The PDK used here is ASAP7 with modified .lib files: the timing, capacitance and power values were changed, while the .lef, .gds and wire RC files are unchanged. All results below are for the modified .lib, and differ from what the original PDK gives.

File: src/rtl/memory_cmd_sequencer.sv
// Command front-end for memory_m: buffers READ/WRITE/FILL commands in a FIFO,
// drives registered memory strobes/address/data and returns read data over valid/ready.
module memory_cmd_sequencer #(
    parameter int DWIDTH    = 8,
    parameter int AWIDTH    = 5,
    parameter int CMD_DEPTH = 4
) (
    input  logic              clk,
    input  logic              rst,
    input  logic              cmd_valid,
    output logic              cmd_ready,
    input  logic [1:0]        cmd_op,
    input  logic [AWIDTH-1:0] cmd_addr,
    input  logic [DWIDTH-1:0] cmd_wdata,
    output logic              rsp_valid,
    input  logic              rsp_ready,
    output logic [DWIDTH-1:0] rsp_data,
    output logic [AWIDTH-1:0] rsp_addr,
    output logic              mem_read,
    output logic              mem_write,
    output logic [AWIDTH-1:0] mem_addr,
    output logic [DWIDTH-1:0] mem_wdata,
    input  logic [DWIDTH-1:0] mem_rdata,
    output logic              busy,
    output logic              err
);

    localparam int PW = $clog2(CMD_DEPTH);
    localparam int EW = 2 + AWIDTH + DWIDTH;
    localparam logic [1:0] OP_READ  = 2'b00;
    localparam logic [1:0] OP_WRITE = 2'b01;
    localparam logic [1:0] OP_FILL  = 2'b10;
    localparam logic [PW:0]     PTR_ONE = 1;
    localparam logic [AWIDTH:0] CNT_ONE = 1;

    typedef enum logic [2:0] {
        S_IDLE,
        S_RD_ISSUE,
        S_RD_WAIT,
        S_RSP,
        S_FILL
    } state_t;

    state_t              state_q, state_d;
    logic [EW-1:0]       fifo_mem_q [CMD_DEPTH];
    logic [PW:0]         wr_ptr_q, wr_ptr_d;
    logic [PW:0]         rd_ptr_q, rd_ptr_d;
    logic                mem_read_q, mem_read_d;
    logic                mem_write_q, mem_write_d;
    logic [AWIDTH-1:0]   mem_addr_q, mem_addr_d;
    logic [DWIDTH-1:0]   mem_wdata_q, mem_wdata_d;
    logic                rsp_valid_q, rsp_valid_d;
    logic [DWIDTH-1:0]   rsp_data_q, rsp_data_d;
    logic [AWIDTH-1:0]   rsp_addr_q, rsp_addr_d;
    logic                err_q, err_d;
    logic [AWIDTH:0]     fill_cnt_q, fill_cnt_d;
    logic [DWIDTH-1:0]   fill_data_q, fill_data_d;

    logic                fifo_empty, fifo_full, push, pop;
    logic [EW-1:0]       head;
    logic [1:0]          head_op;
    logic [AWIDTH-1:0]   head_addr;
    logic [DWIDTH-1:0]   head_wdata;

    // Pointers carry one extra wrap bit so full and empty are distinguishable.
    assign fifo_empty = (wr_ptr_q == rd_ptr_q);
    assign fifo_full  = (wr_ptr_q[PW] != rd_ptr_q[PW]) &&
                        (wr_ptr_q[PW-1:0] == rd_ptr_q[PW-1:0]);
    assign push       = cmd_valid && !fifo_full;
    assign head       = fifo_mem_q[rd_ptr_q[PW-1:0]];
    assign head_op    = head[EW-1 -: 2];
    assign head_addr  = head[DWIDTH +: AWIDTH];
    assign head_wdata = head[DWIDTH-1:0];

    always_ff @(posedge clk) begin
        if (push) begin
            fifo_mem_q[wr_ptr_q[PW-1:0]] <= {cmd_op, cmd_addr, cmd_wdata};
        end
    end

    always_comb begin
        state_d     = state_q;
        pop         = 1'b0;
        mem_read_d  = 1'b0;
        mem_write_d = 1'b0;
        mem_addr_d  = mem_addr_q;
        mem_wdata_d = mem_wdata_q;
        rsp_valid_d = rsp_valid_q;
        rsp_data_d  = rsp_data_q;
        rsp_addr_d  = rsp_addr_q;
        err_d       = err_q;
        fill_cnt_d  = fill_cnt_q;
        fill_data_d = fill_data_q;
        case (state_q)
            S_IDLE: begin
                if (!fifo_empty) begin
                    pop = 1'b1;
                    case (head_op)
                        OP_WRITE: begin
                            mem_write_d = 1'b1;
                            mem_addr_d  = head_addr;
                            mem_wdata_d = head_wdata;
                        end
                        OP_READ: begin
                            mem_read_d = 1'b1;
                            mem_addr_d = head_addr;
                            state_d    = S_RD_ISSUE;
                        end
                        OP_FILL: begin
                            fill_cnt_d  = '0;
                            fill_data_d = head_wdata;
                            state_d     = S_FILL;
                        end
                        default: err_d = 1'b1;
                    endcase
                end
            end
            S_RD_ISSUE: state_d = S_RD_WAIT;
            S_RD_WAIT: begin
                // mem_addr still holds the read address: no strobe has fired since.
                rsp_valid_d = 1'b1;
                rsp_data_d  = mem_rdata;
                rsp_addr_d  = mem_addr_q;
                state_d     = S_RSP;
            end
            S_RSP: begin
                if (rsp_ready) begin
                    rsp_valid_d = 1'b0;
                    state_d     = S_IDLE;
                end
            end
            S_FILL: begin
                mem_write_d = 1'b1;
                mem_addr_d  = fill_cnt_q[AWIDTH-1:0];
                mem_wdata_d = fill_data_q;
                fill_cnt_d  = fill_cnt_q + CNT_ONE;
                if (fill_cnt_d[AWIDTH]) begin
                    fill_cnt_d = '0;
                    state_d    = S_IDLE;
                end
            end
            default: state_d = S_IDLE;
        endcase
        wr_ptr_d = push ? (wr_ptr_q + PTR_ONE) : wr_ptr_q;
        rd_ptr_d = pop  ? (rd_ptr_q + PTR_ONE) : rd_ptr_q;
    end

    always_ff @(posedge clk) begin
        if (rst) begin
            state_q     <= S_IDLE;
            wr_ptr_q    <= '0;
            rd_ptr_q    <= '0;
            mem_read_q  <= 1'b0;
            mem_write_q <= 1'b0;
            mem_addr_q  <= '0;
            mem_wdata_q <= '0;
            rsp_valid_q <= 1'b0;
            rsp_data_q  <= '0;
            rsp_addr_q  <= '0;
            err_q       <= 1'b0;
            fill_cnt_q  <= '0;
            fill_data_q <= '0;
        end else begin
            state_q     <= state_d;
            wr_ptr_q    <= wr_ptr_d;
            rd_ptr_q    <= rd_ptr_d;
            mem_read_q  <= mem_read_d;
            mem_write_q <= mem_write_d;
            mem_addr_q  <= mem_addr_d;
            mem_wdata_q <= mem_wdata_d;
            rsp_valid_q <= rsp_valid_d;
            rsp_data_q  <= rsp_data_d;
            rsp_addr_q  <= rsp_addr_d;
            err_q       <= err_d;
            fill_cnt_q  <= fill_cnt_d;
            fill_data_q <= fill_data_d;
        end
    end

    assign cmd_ready = !fifo_full;
    assign busy      = (state_q != S_IDLE) || !fifo_empty;
    assign mem_read  = mem_read_q;
    assign mem_write = mem_write_q;
    assign mem_addr  = mem_addr_q;
    assign mem_wdata = mem_wdata_q;
    assign rsp_valid = rsp_valid_q;
    assign rsp_data  = rsp_data_q;
    assign rsp_addr  = rsp_addr_q;
    assign err       = err_q;

endmodule

File: config.mk
export PLATFORM = asap7
export DESIGN_NAME = memory_cmd_sequencer
export DESIGN_NICKNAME = d
export VERILOG_FILES = /design/src/rtl/memory_cmd_sequencer.sv
export SDC_FILE = /design/constraint.sdc
export NUM_CORES = 1
export LEC_CHECK = 0
export CORE_MARGIN = 2
export CORE_UTILIZATION = 49
export CORNER = WC
export CTS_CLUSTER_DIAMETER = 20
export CTS_CLUSTER_SIZE = 8
export DETAILED_ROUTE_END_ITERATION = 16
export DONT_BUFFER_PORTS = 1
export GPL_ROUTABILITY_DRIVEN = 0
export PLACE_DENSITY_LB_ADDON = 0.05
export SYNTH_ARGS = -nofsm -noshare
export SYNTH_HDL_FRONTEND = slang
export SYNTH_SLANG_ARGS = --single-unit
export WC_NLDM_LIB_FILES = /design/modified/asap7sc7p5t_AO_RVT_SS_nldm_211120.lib /design/modified/asap7sc7p5t_INVBUF_RVT_SS_nldm_220122.lib /design/modified/asap7sc7p5t_OA_RVT_SS_nldm_211120.lib /design/modified/asap7sc7p5t_SIMPLE_RVT_SS_nldm_211120.lib /design/modified/asap7sc7p5t_SEQ_RVT_SS_nldm_220123.lib
File: constraint.sdc
# times in ps, capacitances in fF
create_clock -name clk -period 560 [get_ports clk]
set_clock_uncertainty 5 [all_clocks]
set_input_delay 56 -clock clk [delete_from_list [all_inputs] [get_ports clk]]
set_output_delay 56 -clock clk [all_outputs]
set_load 1 [all_outputs]
File: asap7_excerpts/config.mk
# Excerpt of asap7/config.mk
# A value set with ?= is a default, which the design's own settings replace.
export DONT_USE_CELLS          = *x1p*_ASAP7* *xp*_ASAP7*
export DONT_USE_CELLS          += SDF* ICG*
export PLACE_DENSITY ?= 0.60
export MIN_ROUTING_LAYER       ?= M2
export MIN_CLK_ROUTING_LAYER   ?= M4
export MAX_ROUTING_LAYER       ?= M7
File: asap7_excerpts/tech.lef
# Excerpt of asap7/lef/asap7_tech_1x_201209.lef
LAYER M1
  TYPE ROUTING ;
  DIRECTION VERTICAL ;
  PITCH 0.036 ;
  WIDTH 0.018 ;
END M1
LAYER M2
  TYPE ROUTING ;
  DIRECTION HORIZONTAL ;
  WIDTH 0.018 ;
  PITCH 0.045 0.036 ;
END M2
LAYER M3
  TYPE ROUTING ;
  DIRECTION VERTICAL ;
  PITCH 0.036 ;
  WIDTH 0.018 ;
END M3
LAYER M4
  TYPE ROUTING ;
  DIRECTION HORIZONTAL ;
  PITCH 0.048 ;
  WIDTH 0.024 ;
END M4
LAYER M5
  TYPE ROUTING ;
  DIRECTION VERTICAL ;
  PITCH 0.048 ;
  WIDTH 0.024 ;
END M5
LAYER M6
  TYPE ROUTING ;
  DIRECTION HORIZONTAL ;
  PITCH 0.064 ;
  WIDTH 0.032 ;
END M6
LAYER M7
  TYPE ROUTING ;
  DIRECTION VERTICAL ;
  PITCH 0.064 ;
  WIDTH 0.032 ;
  TYPE ROUTING ;
  DIRECTION VERTICAL ;
END M7
# Excerpt of asap7/lef/asap7sc7p5t_28_R_1x_220121a.lef
SITE asap7sc7p5t
  CLASS CORE ;
  SIZE 0.054 BY 0.270 ;
END asap7sc7p5t
File: asap7_excerpts/setRC.tcl
# Excerpt of asap7/setRC.tcl
# kohm/um and fF/um, for estimates until the routed wires are extracted.
set_layer_rc -layer M2 -resistance 4.62311E-02 -capacitance 1.84542E-01
set_layer_rc -layer M3 -resistance 3.63251E-02 -capacitance 1.53955E-01
set_layer_rc -layer M4 -resistance 2.03083E-02 -capacitance 1.89434E-01
set_layer_rc -layer M5 -resistance 1.93005E-02 -capacitance 1.71593E-01
set_layer_rc -layer M6 -resistance 1.18619E-02 -capacitance 1.76146E-01
set_layer_rc -layer M7 -resistance 1.25311E-02 -capacitance 1.47030E-01
set_wire_rc -signal -resistance 3.23151E-02 -capacitance 1.73323E-01
set_wire_rc -clock -resistance 5.13971E-02 -capacitance 1.44549E-01
File: asap7_excerpts/modified/cells.lib
/* Modified .lib (not the original ASAP7 values) */
/* Excerpt of the modified library that the flow read. Cells: for some kinds of gate, the type with
   the most instances after synthesis of the first run. Some cells of the worst setup path after
   synthesis of the first run are included. Delay tables are given for some arcs of that path, cut
   to the rows and columns near its slews and loads. Where several tables fit an arc's edges, the
   slowest sets its delay; tables that set no delay on this path are left out. The other tables are
   samples, cut to their first index points. Units and nominal conditions, the same in each file,
   are given once. Other cells, attributes and tables are omitted. */
/* /design/modified/asap7sc7p5t_AO_RVT_SS_nldm_211120.lib (modified) */
library (asap7sc7p5t_AO_RVT_SS_nldm_211120) {
  delay_model : table_lookup;
  capacitive_load_unit (1,ff);
  leakage_power_unit : "1pW";
  time_unit : "1ps";
  voltage_unit : "1V";
  input_threshold_pct_fall : 50;
  input_threshold_pct_rise : 50;
  nom_voltage : 0.63;
  output_threshold_pct_fall : 50;
  output_threshold_pct_rise : 50;
  slew_lower_threshold_pct_fall : 10;
  slew_lower_threshold_pct_rise : 10;
  slew_upper_threshold_pct_fall : 90;
  slew_upper_threshold_pct_rise : 90;
  lu_table_template (delay_template_7x7_x1) {
    variable_1 : input_net_transition;
    variable_2 : total_output_net_capacitance;
  }
  cell (AO21x1_ASAP7_75t_R) {
    area : 0.08748;
    leakage_power () {
      value : 2106.15;
    }
    pin (Y) {
      direction : output;
      function : "(A1 * A2) + (B)";
      max_capacitance : 46.08;
      timing () {
        related_pin : "B";
        timing_sense : positive_unate;
        timing_type : combinational;
        when : "(!A1 * A2)";
        cell_fall (delay_template_7x7_x1) {
          index_1 ("10, 20, 40");
          index_2 ("0.72, 1.44");
          values ( \
            "32.8821, 37.5499", \
            "35.2497, 39.9291", \
            "40.0035, 44.6853" \
          );
        }
      }
    }
    pin (A1) {
      direction : input;
      capacitance : 0.43733;
    }
    pin (A2) {
      direction : input;
      capacitance : 0.449014;
    }
    pin (B) {
      direction : input;
      capacitance : 0.44977;
    }
  }
}
/* /design/modified/asap7sc7p5t_INVBUF_RVT_SS_nldm_220122.lib (modified) */
library (asap7sc7p5t_INVBUF_RVT_SS_nldm_211120) {
  lu_table_template (delay_template_7x7_x1) {
    variable_1 : input_net_transition;
    variable_2 : total_output_net_capacitance;
  }
  cell (BUFx2_ASAP7_75t_R) {
    area : 0.0729;
    leakage_power () {
      value : 3639.79;
    }
    pin (Y) {
      direction : output;
      function : "A";
      max_capacitance : 92.16;
    }
    pin (A) {
      direction : input;
      capacitance : 0.49637;
    }
  }
  cell (BUFx3_ASAP7_75t_R) {
    area : 0.08748;
    pin (Y) {
      direction : output;
      function : "A";
      max_capacitance : 92.16;
      timing () {
        related_pin : "A";
        timing_sense : positive_unate;
        timing_type : combinational;
        cell_fall (delay_template_7x7_x1) {
          index_1 ("5, 10, 20");
          index_2 ("2.88, 5.76");
          values ( \
            "23.9599, 28.7739", \
            "25.3457, 30.14", \
            "28.4549, 33.2608" \
          );
        }
      }
    }
    pin (A) {
      direction : input;
      capacitance : 0.575953;
    }
  }
  cell (INVx1_ASAP7_75t_R) {
    area : 0.04374;
    leakage_power () {
      value : 1612.32;
    }
    pin (Y) {
      direction : output;
      function : "!A";
      max_capacitance : 46.08;
      timing () {
        related_pin : "A";
        timing_sense : negative_unate;
        timing_type : combinational;
        cell_rise (delay_template_7x7_x1) {
          index_1 ("5, 10");
          index_2 ("0.72, 1.44, 2.88");
          values ( \
            "6.65714, 9.79761, 15.9987", \
            "7.84269, 11.0048, 17.213" \
          );
        }
      }
    }
    pin (A) {
      direction : input;
      capacitance : 0.44565;
    }
  }
}
/* /design/modified/asap7sc7p5t_OA_RVT_SS_nldm_211120.lib (modified) */
library (asap7sc7p5t_OA_RVT_SS_nldm_211120) {
  lu_table_template (delay_template_7x7_x1) {
    variable_1 : input_net_transition;
    variable_2 : total_output_net_capacitance;
  }
  power_lut_template (power_template_7x7_x1) {
    variable_1 : input_transition_time;
    variable_2 : total_output_net_capacitance;
  }
  cell (OA211x2_ASAP7_75t_R) {
    area : 0.11664;
    leakage_power () {
      value : 3097.71;
    }
    pin (Y) {
      direction : output;
      function : "(A1 * B * C) + (A2 * B * C)";
      max_capacitance : 92.16;
      internal_power () {
        related_pin : "C";
        when : "(!A1 * A2 * B)";
        rise_power (power_template_7x7_x1) {
          index_1 ("5, 10, 20");
          index_2 ("1.44, 2.88");
          values ( \
            "0.113921, 0.116907", \
            "0.113386, 0.11638", \
            "0.112442, 0.115674" \
          );
        }
      }
    }
    pin (A1) {
      direction : input;
      capacitance : 0.484194;
    }
    pin (A2) {
      direction : input;
      capacitance : 0.515101;
    }
    pin (B) {
      direction : input;
      capacitance : 0.390488;
    }
    pin (C) {
      direction : input;
      capacitance : 0.401417;
    }
  }
  cell (OAI21x1_ASAP7_75t_R) {
    area : 0.11664;
    pin (Y) {
      direction : output;
      function : "(!A1 * !A2) + (!B)";
      max_capacitance : 46.08;
      timing () {
        related_pin : "A1";
        timing_sense : negative_unate;
        timing_type : combinational;
        cell_rise (delay_template_7x7_x1) {
          index_1 ("20, 40");
          index_2 ("2.88, 5.76");
          values ( \
            "37.5268, 58.0226", \
            "44.376, 65.0242" \
          );
        }
      }
    }
    pin (A1) {
      direction : input;
      capacitance : 1.10022;
    }
    pin (A2) {
      direction : input;
      capacitance : 0.935573;
    }
    pin (B) {
      direction : input;
      capacitance : 1.24929;
    }
  }
}
/* /design/modified/asap7sc7p5t_SIMPLE_RVT_SS_nldm_211120.lib (modified) */
library (asap7sc7p5t_SIMPLE_RVT_SS_nldm_211120) {
  lu_table_template (delay_template_7x7_x1) {
    variable_1 : input_net_transition;
    variable_2 : total_output_net_capacitance;
  }
  power_lut_template (power_template_7x7_x1) {
    variable_1 : input_transition_time;
    variable_2 : total_output_net_capacitance;
  }
  cell (AND2x2_ASAP7_75t_R) {
    area : 0.08748;
    leakage_power () {
      value : 4584.67;
    }
    pin (Y) {
      direction : output;
      function : "(A * B)";
      max_capacitance : 92.16;
      timing () {
        related_pin : "B";
        timing_sense : positive_unate;
        timing_type : combinational;
        cell_rise (delay_template_7x7_x1) {
          index_1 ("20, 40, 80");
          index_2 ("1.44, 2.88");
          values ( \
            "33.191, 38.9142", \
            "39.546, 45.2459", \
            "48.8523, 54.7204" \
          );
        }
      }
    }
    pin (A) {
      direction : input;
      capacitance : 0.425121;
    }
    pin (B) {
      direction : input;
      capacitance : 0.465869;
    }
  }
  cell (NAND2x1_ASAP7_75t_R) {
    area : 0.08748;
    leakage_power () {
      value : 1652.24;
    }
    pin (Y) {
      direction : output;
      function : "(!A) + (!B)";
      max_capacitance : 46.08;
      timing () {
        related_pin : "A";
        timing_sense : negative_unate;
        timing_type : combinational;
        cell_rise (delay_template_7x7_x1) {
          index_1 ("5, 10");
          index_2 ("0.72, 1.44");
          values ( \
            "9.66157, 12.7251", \
            "10.7228, 13.8127" \
          );
        }
      }
      internal_power () {
        related_pin : "B";
        rise_power (power_template_7x7_x1) {
          index_1 ("5, 10, 20");
          index_2 ("0.72, 1.44, 2.88");
          values ( \
            "0.190446, 0.196403, 0.200736", \
            "0.182624, 0.190083, 0.195249", \
            "0.176551, 0.180574, 0.188105" \
          );
        }
      }
    }
    pin (A) {
      direction : input;
      capacitance : 0.934148;
    }
    pin (B) {
      direction : input;
      capacitance : 0.933688;
    }
  }
  cell (NOR2x1_ASAP7_75t_R) {
    area : 0.08748;
    leakage_power () {
      value : 1744.76;
    }
    pin (Y) {
      direction : output;
      function : "(!A * !B)";
      max_capacitance : 46.08;
      timing () {
        related_pin : "A";
        timing_sense : negative_unate;
        timing_type : combinational;
        cell_rise (delay_template_7x7_x1) {
          index_1 ("5, 10");
          index_2 ("0.72, 1.44, 2.88");
          values ( \
            "15.7575, 21.0121, 31.4067", \
            "17.6018, 22.8954, 33.3326" \
          );
        }
      }
    }
    pin (A) {
      direction : input;
      capacitance : 0.808576;
    }
    pin (B) {
      direction : input;
      capacitance : 0.821862;
    }
  }
  cell (OR3x1_ASAP7_75t_R) {
    area : 0.08748;
    leakage_power () {
      value : 2127.08;
    }
    pin (Y) {
      direction : output;
      function : "(A) + (B) + (C)";
      max_capacitance : 46.08;
      timing () {
        related_pin : "A";
        timing_sense : positive_unate;
        timing_type : combinational;
        cell_rise (delay_template_7x7_x1) {
          index_1 ("5, 10");
          index_2 ("0.72, 1.44, 2.88");
          values ( \
            "15.2081, 19.0609, 26.4436", \
            "16.5868, 20.4586, 27.876" \
          );
        }
      }
    }
    pin (A) {
      direction : input;
      capacitance : 0.455819;
    }
    pin (B) {
      direction : input;
      capacitance : 0.424049;
    }
    pin (C) {
      direction : input;
      capacitance : 0.424482;
    }
  }
  cell (XNOR2x1_ASAP7_75t_R) {
    area : 0.17496;
    leakage_power () {
      value : 7777.29;
    }
    pin (Y) {
      direction : output;
      function : "(A * B) + (!A * !B)";
      max_capacitance : 46.08;
      timing () {
        related_pin : "B";
        timing_sense : positive_unate;
        timing_type : combinational;
        when : "A";
        cell_fall (delay_template_7x7_x1) {
          index_1 ("40, 80");
          index_2 ("1.44, 2.88, 5.76");
          values ( \
            "49.2674, 57.3845, 72.7993", \
            "60.6647, 69.005, 84.4237" \
          );
        }
      }
    }
    pin (A) {
      direction : input;
      capacitance : 1.36524;
    }
    pin (B) {
      direction : input;
      capacitance : 1.37388;
    }
  }
}
/* /design/modified/asap7sc7p5t_SEQ_RVT_SS_nldm_220123.lib (modified) */
library (asap7sc7p5t_SEQ_RVT_SS_nldm_220123) {
  lu_table_template (delay_template_7x7) {
    variable_1 : input_net_transition;
    variable_2 : total_output_net_capacitance;
  }
  power_lut_template (passive_power_template_7x1) {
    variable_1 : input_transition_time;
  }
  cell (DFFHQNx1_ASAP7_75t_R) {
    area : 0.2916;
    leakage_power () {
      value : 8185.42;
    }
    pin (QN) {
      direction : output;
      function : "IQN";
      max_capacitance : 46.08;
      timing () {
        related_pin : "CLK";
        timing_sense : non_unate;
        timing_type : rising_edge;
        cell_fall (delay_template_7x7) {
          index_1 ("5, 10");
          index_2 ("1.44, 2.88, 5.76");
          values ( \
            "66.4363, 77.6833, 94.0573", \
            "67.9917, 79.2499, 95.6286" \
          );
        }
      }
    }
    pin (CLK) {
      direction : input;
      capacitance : 0.424306;
      internal_power () {
        when : "(!D * !QN)";
        fall_power (passive_power_template_7x1) {
          index_1 ("5, 10, 20");
          values ( \
            "0.324937, 0.323423, 0.320473" \
          );
        }
      }
    }
    pin (D) {
      direction : input;
      capacitance : 0.49849;
    }
    ff (IQN,IQNN) {
      clocked_on : "CLK";
      next_state : "!D";
    }
  }
}
The following results are with the modified .lib, not the original.
## Cells and area after synthesis of the first run, for the excerpt's cell types

Cells by type:

| library cell | number | area (sq um) |
|---|---|---|
| DFFHQNx1 | 114 | 33.242 |
| NAND2x1 | 74 | 6.474 |
| INVx1 | 74 | 3.237 |
| OA211x2 | 57 | 6.648 |
| AO21x1 | 43 | 3.762 |
| NOR2x1 | 40 | 3.499 |
| OAI21x1 | 29 | 3.383 |
| BUFx2 | 23 | 1.677 |
| AND2x2 | 20 | 1.750 |
| OR3x1 | 17 | 1.487 |
| BUFx3 | 9 | 0.787 |
| XNOR2x1 | 3 | 0.525 |
| types not in the excerpt (23) | 117 | 15.265 |
| all cells | 620 | 81.735 |

## Cell delays on the worst setup path before layout of the first run

Ideal clock, no wire load.

- Path kind: flip-flop to flip-flop
- Clock arrival at the launching flip-flop: 0.0 ps

Arcs:

| library cell | pins | edge in and out | slew at the input (ps) | fanout | output load (fF) | arc delay (ps) | output arrival (ps) |
|---|---|---|---|---|---|---|---|
| DFFHQNx1 | CLK -> QN | rise -> fall | 0.0 | 6 | 5.09 | 88.7 | 88.7 |
| XNOR2x1 | B -> Y | fall -> fall | 64.8 | 3 | 2.09 | 60.0 | 148.7 |
| AND3x2 | B -> Y | fall -> fall | 45.2 | 6 | 3.55 | 45.5 | 194.2 |
| AO21x1 | B -> Y | fall -> fall | 24.9 | 1 | 0.58 | 35.5 | 229.7 |
| BUFx3 | A -> Y | fall -> fall | 14.2 | 9 | 4.96 | 30.1 | 259.8 |
| OAI21x1 | A1 -> Y | fall -> rise | 20.3 | 9 | 3.96 | 45.4 | 305.1 |
| AND2x2 | B -> Y | rise -> rise | 76.2 | 1 | 0.50 | 44.1 | 349.3 |

- Arrival: 349.3 ps
- Required time: 530.4 ps
- Slack: 181.1 ps

The following results are with the modified .lib, not the original.
==> results of run 1 <==
[per-layer routing]
metal / part of all wire / vias to the layer above / track usage / wire length (um)
M7: 0 / - / 0 / 0
M6: 0 / 0 / 0 / 0
M5: 0.032 / 0 / 0.01932 / 48
M4: 0.078 / 46 / 0.02520 / 119
M3: 0.45 / 228 / 0.1240 / 684
M2: 0.44 / 2781 / 0.1546 / 666
M1: - / 2165 / - / -
[final timing paths]
kind               startpoint               end  slack [ps]  depth (start not counted)
min              mem_rdata[0]       rsp_data[0]           6                          2
min reg2reg  fifo_mem_q[2][6]  fifo_mem_q[2][6]          63                          1
max reg2reg       wr_ptr_q[0]  fifo_mem_q[0][2]          79                          7
max               wr_ptr_q[0]  fifo_mem_q[0][2]          79                          7
[worst max-delay path, cell delays in order (launching register included)]
cell	delay, ps
DFFHQNx1	98
XOR2x1	61
OA31x2	73
AND3x2	94
BUFx3	68
NAND2x1	13
BUFx2	26
OAI21x1	12
[sequential cells by signal, summed over array words and instances (netlist names), 5 cells and up, named ones only]
register / flops
fill_data_q: 8
rsp_data: 8
fifo_mem_q: 60
rsp_addr: 5
mem_addr: 5
mem_wdata: 8
fill_cnt_q: 5
[power by group through the flow]
stage / Sequential [mW] / Clock (mW) / Combinational (mW)
4_1_cts: 0.267 / 0.179 / 0.317
6_report: 0.267 / 0.176 / 0.314
2_1_floorplan: 0.263 / 0 / 0.285
5_1_grt: 0.271 / 0.186 / 0.335
3_5_place_dp: 0.271 / 0 / 0.305
3_3_place_gp: 0.270 / 0 / 0.301
[cell usage in the layout (no fill, tap or decap), drive strengths merged, types with 6 or more instances in the layout]
| master | synthesis | routed |
|---|---|---|
| AOI21 | 6 | 6 |
| OAI21 | 29 | 29 |
| BUF | 39 | 78 |
| OR2 | 8 | 8 |
| OA211 | 57 | 57 |
| AO211 | 8 | 8 |
| AND2 | 20 | 20 |
| OR4 | 6 | 6 |
| AND3 | 22 | 22 |
| NAND2 | 75 | 75 |
| OR3 | 17 | 17 |
| NOR2 | 41 | 41 |
| AO21 | 43 | 43 |
| INV | 76 | 89 |
| OA21 | 23 | 23 |
| AOI211 | 17 | 17 |
| DFFHQN | 114 | 114 |
[logic make-up (layout without fill, tap and decap cells)]
logic type / after synthesis / count (layout) / synth area share
flops: 114 / 114 / 0.4067
xor+xnor: 9 / 9 / 0.01855
compound gates: 187 / 187 / 0.2756
simple gates: 195 / 195 / 0.2157
buf+inv: 115 / 167 / 0.08348
[through the flow]
step	worst slack, ps	utilization	hold WS, ps
5_1_grt	66.03	0.5529	0.5490
4_1_cts	80.90	0.5529	4.041
2_1_floorplan	181.1	-	58.66
3_5_place_dp	103.5	0.5010	49.51
3_3_place_gp	113.1	0.5010	48.76
6_report	79.23	0.5529	6.473
[cell type report]
type	count	area, um^2	share of cell area
repair buffers	60	4.534	0.05028
multi-input cells	391	41.67	0.4621
clock buffers	18	3.630	0.04026
well taps	94	2.741	0.03040
flip-flops and latches	114	33.26	0.3688
inverters	76	3.368	0.03735
clock inverters	13	0.9769	0.01083
==> run summary, run 1 <==
Worst-Skew Late Latency: 101 ps
switch share: 0.3756
Reg power frac: 0.352
Max FO, Critical Path: 16
IO Port Bufs: 0
Data arrival, critical path: 552 ps
pwr dens: 8399 nW/um^2
Syn Nets: 647
vias per cell: 6.815
wire length of the first global-routing pass: 2.427 mm
startpoint type of the worst setup path: flip-flop
Max VDD drop: 2.224 mV
critical path type: reg2reg
Pwr Total: 0.7574 mW
DRC: 0
Syn Inst Count: 620
Worst Tran Pin Value: 208.3 ps
Total Routed Length: 1.519 mm
Clock power frac: 0.233
Yosys top cell by area: DFFHQNx1
Post-Syn Area: 81.74 um^2
Max Slew Vio Count: 0
root buf cell: BUFx4
grt ovf: 0
synth unique cells: 35
total CTS buffers: 17
sequential area share after synthesis: 0.4067
P_sw: 0.2845 mW
die area: 286.1 um^2
outcome: complete, no violations
Worst Setup End Kind: flip-flop
Area growth, synth to finish: 10.33%
cell-internal power: 0.4708 mW
period utilization: 0.8585
# hold bufs at CTS: 53
row cnt: 47
Clock Tree Buf Depth: 2
Die Y: 16.92 um
final net count: 687
Wirelength per Cell: 1.983 um
io pins: 59
worst hold path class: in2reg
Max Fclk: 2080 MHz
Final setup viols: 0
Filler cells: 852
Setup TNS: 0 ps
Synth Flop Type: DFFHQNx1
effective utilization at floorplan: 0.5012
Post-Place Cells: 682
WP data required: 631 ps
total track usage: 0.06623
Yosys top cell area share: 0.4067
vias in the first global route: 4939
clk slew on worst S/H paths: 18 ps
CTS resizes: 0
fin area: 90.18 um^2
Core ar.: 163.1 um^2
die width: 16.92 um
largest net degree at the start of global routing: 33
# clock sinks: 114
number of diodes: 0
worst rel slew slack: 0.3489
Post-CTS Setup Inserts: 0
top cells by area, synth: DFFHQNx1, OA211x2, NAND2x1, AO21x1, NOR2x1
DRT iter0 DRCs: 133
cell leakage power: 2073 nW
RSZ-0062 raised after global routing: false
most numerous cell in the Yosys netlist: DFFHQNx1
hpwl dp: 1.067 mm
max_cap viols: 0
H-tree depth: 4
drt pass-1 iters: 4
Mean Syn Cell Area: 0.1318 um^2
synth warn: 1
non-filler cells, final: 766
FF+latch count, synth: 114
Placed Area: 81.71 um^2
final number of hold-violating endpoints: 0
CTS tree: built
Final Critical Period: 480.8 ps
async set or reset register ratio after synthesis: 0
share of cells above drive strength 1: 0.3274
Comb power frac: 0.415
Post-synth top cells: DFFHQNx1, INVx1, NAND2x1, OA211x2, AO21x1
vias: 5220
DRT antenna net count: 0
Note: power is estimated with default switching activity, not from simulation.
==> run 2, diff against run 1 <==
--- a/config.mk
+++ b/config.mk
@@ -5,14 +5,17 @@
 export SDC_FILE = /design/constraint.sdc
 export NUM_CORES = 1
 export LEC_CHECK = 0
+export BUFFER_PORTS_ARGS = -buffer_cell BUFx2_ASAP7_75t_R
+export CELL_PAD_IN_SITES_DETAIL_PLACEMENT = 0
+export CELL_PAD_IN_SITES_GLOBAL_PLACEMENT = 1
 export CORE_MARGIN = 2
 export CORE_UTILIZATION = 49
 export CORNER = WC
 export CTS_CLUSTER_DIAMETER = 20
 export CTS_CLUSTER_SIZE = 8
 export DETAILED_ROUTE_END_ITERATION = 16
-export DONT_BUFFER_PORTS = 1
 export GPL_ROUTABILITY_DRIVEN = 0
+export GPL_TIMING_DRIVEN = 0
 export PLACE_DENSITY_LB_ADDON = 0.05
 export SYNTH_ARGS = -nofsm -noshare
 export SYNTH_HDL_FRONTEND = slang
The following results are with the modified .lib, not the original.
==> run summary, run 2 (same netlist as run 1, synthesis figures left out) <==
non-filler cells, final: 824
grt ovf: 0
number of diodes: 0
Worst-Skew Late Latency: 103 ps
Total Routed Length: 1.691 mm
fin area: 95.57 um^2
Pwr Total: 0.8062 mW
pwr dens: 8435 nW/um^2
Clock Tree Buf Depth: 2
crit-path cells: XNOR2x1 > AND4x1 > INVx1 > BUFx2
row cnt: 47
Placed Area: 88.70 um^2
final net count: 744
CTS tree: built
share of cells above drive strength 1: 0.3781
slowest stage delay, CP: 101 ps
commonest non-fill, non-tap cell in the layout: DFFHQNx1
max reg flops: 60
largest net degree at the start of global routing: 17
Max FO, Critical Path: 6
commonest cells after routing, fill and taps aside: DFFHQNx1, BUFx2, INVx1, NAND2x1, OA211x2
startpoint type of the worst setup path: flip-flop
Core ar.: 163.1 um^2
period utilization: 0.7688
wire length of the first global-routing pass: 2.665 mm
Final Critical Period: 430.5 ps
clk slew on worst S/H paths: 18 ps
Worst Setup End Kind: output pin
Setup TNS: 0 ps
io pins: 59
die width: 16.92 um
slowest library cell on the worst path: DFFHQNx1
DRT antenna net count: 0
CTS resizes: 0
Wirelength per Cell: 2.052 um
vias per cell: 6.839
Data arrival, critical path: 370 ps
worst hold path class: in2reg
IO Port Bufs: 58
Max VDD drop: 2.818 mV
root buf cell: BUFx4
max_cap viols: 0
worst rel slew slack: 0.6839
Max Fclk: 2323 MHz
Die Y: 16.92 um
Area growth, synth to finish: 16.93%
total track usage: 0.07336
WP data required: 499 ps
DRC: 0
RSZ-0062 raised after global routing: false
outcome: complete, no violations
# clock sinks: 114
vias: 5635
total CTS buffers: 17
Final setup viols: 0
DRT iter0 DRCs: 67
H-tree depth: 4
effective utilization at floorplan: 0.5012
die area: 286.1 um^2
vias in the first global route: 5199
Post-Place Cells: 772
Worst Tran Pin Value: 101.1 ps
final number of hold-violating endpoints: 0
hpwl dp: 1.271 mm
drt pass-1 iters: 3
cell leakage power: 2311 nW
Max Slew Vio Count: 0
critical path type: reg2out
[run 2: changes by cell type in the layout (fill, tap and decap cells not counted), sizes merged]
| cell | previous run | this run |
|---|---|---|
| BUF | 78 | 137 |
| CKINVDC | 0 | 1 |
| INV | 89 | 87 |
[run 2: final timing paths]
kind | from | end | slack, ps | cells past startpoint
setup / recovery | wr_ptr_q[0] | busy | 129 | 4
hold / removal | cmd_addr[1] | fifo_mem_q[2][9] | 3 | 4
setup reg to reg | wr_ptr_q[0] | mem_write | 130 | 6
hold reg to reg | err | err | 62 | 1
[run 2: repair_timing]
| item | CTS | global route |
|---|---|---|
| hold endpoints to repair | 60 | 6 |
| hold buffers | 15 | 5 |
| setup buffers | 0 | 0 |
[run 2: final cells by class]
cell class	count	area [um^2]
inverter	76	3.368
sequential	114	33.24
clock buffer	20	4.155
clock inverter	12	1.254
multi-input combinational	391	41.67
tap	94	2.741
fill	898	67.52
timing repair buffer	78	5.686
buffer	39	3.455
[run 2: critical path: cells and delay by family (launching register included)]
family,cells,cell delay (ps)
xor+xnor,1,64
buf+inv,2,35
flops,1,101
simple gates,1,64
[run 2: per-layer routing]
metal | up-vias | wire length [um] | GRT usage
M2 | 3031 | 680 | 0.1643
M5 | 0 | 52 | 0.02273
M7 | - | 0 | 0
M3 | 275 | 819 | 0.1454
M1 | 2278 | - | -
M4 | 51 | 139 | 0.02368
M6 | 0 | 0 | 0
[run 2: stage by stage]
step	setup slack [ps]	hold WS, ps	util
detailed placement	137.2	62.67	0.5439
global route	115.6	0.2311	0.5860
finish	129.5	2.556	0.5860
floorplan	181.1	58.66	-
global placement	141.1	62.54	0.5439
CTS	128.7	1.075	0.5838
[run 2: report_power, final]
part / internal [mW] / switching (mW)
sequential: 0.221 / 0.0426
combinational: 0.169 / 0.176
clock: 0.114 / 0.0815
==> run 3, diff against run 2 <==
--- a/config.mk
+++ b/config.mk
@@ -5,11 +5,12 @@
 export SDC_FILE = /design/constraint.sdc
 export NUM_CORES = 1
 export LEC_CHECK = 0
+export ABC_AREA = 1
 export BUFFER_PORTS_ARGS = -buffer_cell BUFx2_ASAP7_75t_R
 export CELL_PAD_IN_SITES_DETAIL_PLACEMENT = 0
 export CELL_PAD_IN_SITES_GLOBAL_PLACEMENT = 1
 export CORE_MARGIN = 2
-export CORE_UTILIZATION = 49
+export CORE_UTILIZATION = 43
 export CORNER = WC
 export CTS_CLUSTER_DIAMETER = 20
 export CTS_CLUSTER_SIZE = 8
==> constraint.sdc (replaced) <==
# times in ps, capacitances in fF
create_clock -name clk -period 360 [get_ports clk]
set_clock_uncertainty 5 [all_clocks]
set_input_delay 36 -clock clk [delete_from_list [all_inputs] [get_ports clk]]
set_output_delay 36 -clock clk [all_outputs]
set_load 1 [all_outputs]
The following results are with the modified .lib, not the original.
==> run summary, run 3 <==
outcome: complete, no violations
Worst Hold End: wr_ptr_q[0]
Area growth, synth to finish: 18.55%
H-tree depth: 4
CP dominant cell by count: NAND2x1
Die Y: 18.86 um
wire length of the first global-routing pass: 2.923 mm
cell-internal power: 0.7761 mW
drt pass-1 iters: 2
io pins: 59
worst hold path class: in2reg
vias: 6082
Post-synth top cells: NAND2x1, INVx1, DFFHQNx1, NAND3x1, OR3x1
Final Util: 0.5218
max reg flops: 60
Max Fclk: 2877 MHz
clk slew on worst S/H paths: 17 ps
Data arrival, critical path: 307 ps
synth unique cells: 25
min-delay src: rst
Max VDD drop: 4.121 mV
P_sw: 0.5901 mW
Max Slew Vio Count: 0
Post-Syn Area: 94.96 um^2
top cells by area, synth: DFFHQNx1, NAND2x1, NAND3x1, INVx1, NAND2x2
Comb power frac: 0.525
Worst Setup End Kind: output pin
Final WS setup: 12.42 ps
max_cap viols: 0
slowest library cell on the worst path: DFFHQNx1
commonest cells after routing, fill and taps aside: NAND2x1, INVx1, BUFx2, DFFHQNx1, NAND3x1
largest net degree at the start of global routing: 17
minimum hold slack: 2.355 ps
# clock sinks: 114
WP data required: 319 ps
share of cells above drive strength 1: 0.2516
cell family with most CP delay: flip-flops
max layer used: M5
hpwl dp: 1.339 mm
die area: 355.7 um^2
sum of buffers and inverters on the critical path: 3
worst hold stages: 4
Worst-Skew Late Latency: 101 ps
vias per cell: 5.684
total CTS buffers: 17
Setup WS pre-CTS: 17.10 ps
DRT iter0 DRCs: 70
async set or reset register ratio after synthesis: 0
Core ar.: 215.7 um^2
Clock power frac: 0.189
Total Routed Length: 1.822 mm
Synth Flop Type: DFFHQNx1
DRC: 0
commonest non-fill, non-tap cell in the layout: NAND2x1
worst rel slew slack: 0.6712
worst r2r path cells: 11
period utilization: 0.9655
IO Port Bufs: 57
Yosys top cell by area: DFFHQNx1
final number of hold-violating endpoints: 0
M2 Wirelength: 813 um
Worst Tran Pin Value: 105.2 ps
vias in the first global route: 5959
Yosys top cell area share: 0.3501
M4 wire len: 62 um
synth warn: 1
crit-path cells: INVx4 > NAND2x1 > NAND2x1 > NAND3x1 > INVx1 > NAND2x1 > BUFx2
Reg-to-Reg End: mem_write
pwr dens: 12160 nW/um^2
grt ovf: 0
final net count: 977
die width: 18.86 um
Max FO, Critical Path: 4
Pwr Total: 1.369 mW
Mean Syn Cell Area: 0.1197 um^2
Filler cells: 1215
switch share: 0.4311
CTS tree: built
critical path type: reg2out
most numerous cell in the Yosys netlist: NAND2x1
row cnt: 54
startpoint type of the worst setup path: flip-flop
M3 wire len: 901 um
Clock Tree Buf Depth: 2
Final Critical Period: 347.6 ps
Syn Nets: 820
Syn Inst Count: 793
cell leakage power: 2538 nW
effective utilization at floorplan: 0.4402
sequential area share after synthesis: 0.3501
total track usage: 0.06286
Wirelength per Cell: 1.703 um
FF+latch count, synth: 114
R2R Setup Slk: 21 ps
Reg power frac: 0.286
root buf cell: BUFx4
number of diodes: 0
slowest stage delay, CP: 87 ps
Final setup viols: 0
DRT antenna net count: 0
run 3: changes by cell type after synthesis, sizes merged, moves of 18 or more:
| cell | before | now |
|---|---|---|
| AND2 | 20 | 0 |
| OA211 | 57 | 0 |
| NOR2 | 41 | 1 |
| OA21 | 23 | 1 |
| INV | 76 | 165 |
| NAND3 | 2 | 70 |
| NAND2 | 75 | 297 |
| AND3 | 22 | 0 |
| AOI21 | 6 | 24 |
run 3: worst register-to-register path: cells and delay by family (launching register included):
| family | cells | stage delay (ps) |
|---|---|---|
| AND/OR/NAND/NOR | 7 | 154 |
| flip-flops | 1 | 89 |
| buffers and inverters | 4 | 74 |
run 3: metrics by stage:
| step | instance area [um^2] | TNS [ps] | instances |
|---|---|---|---|
| after global placement | 102.3 | 0 | 958 |
| after floorplan | 94.96 | 0 | 793 |
| after CTS | 111.3 | 0 | 1054 |
| after global routing | 112.6 | -4.342 | 1070 |
| final | 112.6 | 0 | 1070 |
| after detailed placement | 102.3 | 0 | 958 |
run 3: cell type report:
class / instances / area, um^2 / share of cell area
Tap cell: 108 / 3.149 / 0.02798
Clock buffer: 17 / 3.368 / 0.02992
Multi-Input combinational cell: 481 / 50.18 / 0.4458
Sequential cell: 114 / 33.26 / 0.2954
Buffer: 33 / 3.864 / 0.03432
Inverter: 165 / 7.713 / 0.06851
Clock inverter: 14 / 0.8456 / 0.007512
Timing Repair Buffer: 138 / 10.19 / 0.09053
run 3: per-layer routing:
| layer | vias up | track usage |
|---|---|---|
| M1 | 2683 | - |
| M2 | 3216 | 0.1423 |
| M3 | 138 | 0.1287 |
| M4 | 45 | 0.01577 |
| M5 | 0 | 0.01743 |
| M6 | 0 | 0 |
| M7 | - | 0 |
run 3: logic make-up after synthesis:
group | after synthesis | share of synthesized area
and+or+nand+nor | 403 | 0.4394
buffers and inverters | 198 | 0.1214
DFF | 114 | 0.3501
AOI/OAI and AO/OA | 75 | 0.08399
xor gates and xnor gates | 3 | 0.005067
run 3: repair_timing:
item | CTS | global route
gates resized for setup | 1 | 3
pin swaps | 0 | 1
setup buffers | 3 | 6
hold buffers | 62 | 10
hold endpoints to repair | 76 | 14
setup endpoints to repair | 1 | 1
run 3: power groups by stage:
stage | Combinational (mW) | Sequential, mW | Clock (mW)
6_report | 0.718 | 0.391 | 0.259
5_1_grt | 0.763 | 0.397 | 0.273
4_1_cts | 0.721 | 0.393 | 0.262
3_5_place_dp | 0.708 | 0.399 | 0
3_3_place_gp | 0.704 | 0.398 | 0
2_1_floorplan | 0.606 | 0.392 | 0
run 3: worst max-delay path by stage:
stage / start / to / slack [ps] / depth (start not counted)
3_5_place_dp: wr_ptr_q[1] / fifo_mem_q[1][5] / 17 / 12
2_1_floorplan: wr_ptr_q[1] / fifo_mem_q[1][10] / 43 / 12
5_1_grt: wr_ptr_q[0] / busy / -4 / 7
4_1_cts: state_q[2] / busy / 1 / 5
3_3_place_gp: flip-flop / mem_write / 19 / 11
6_report: wr_ptr_q[0] / busy / 12 / 7
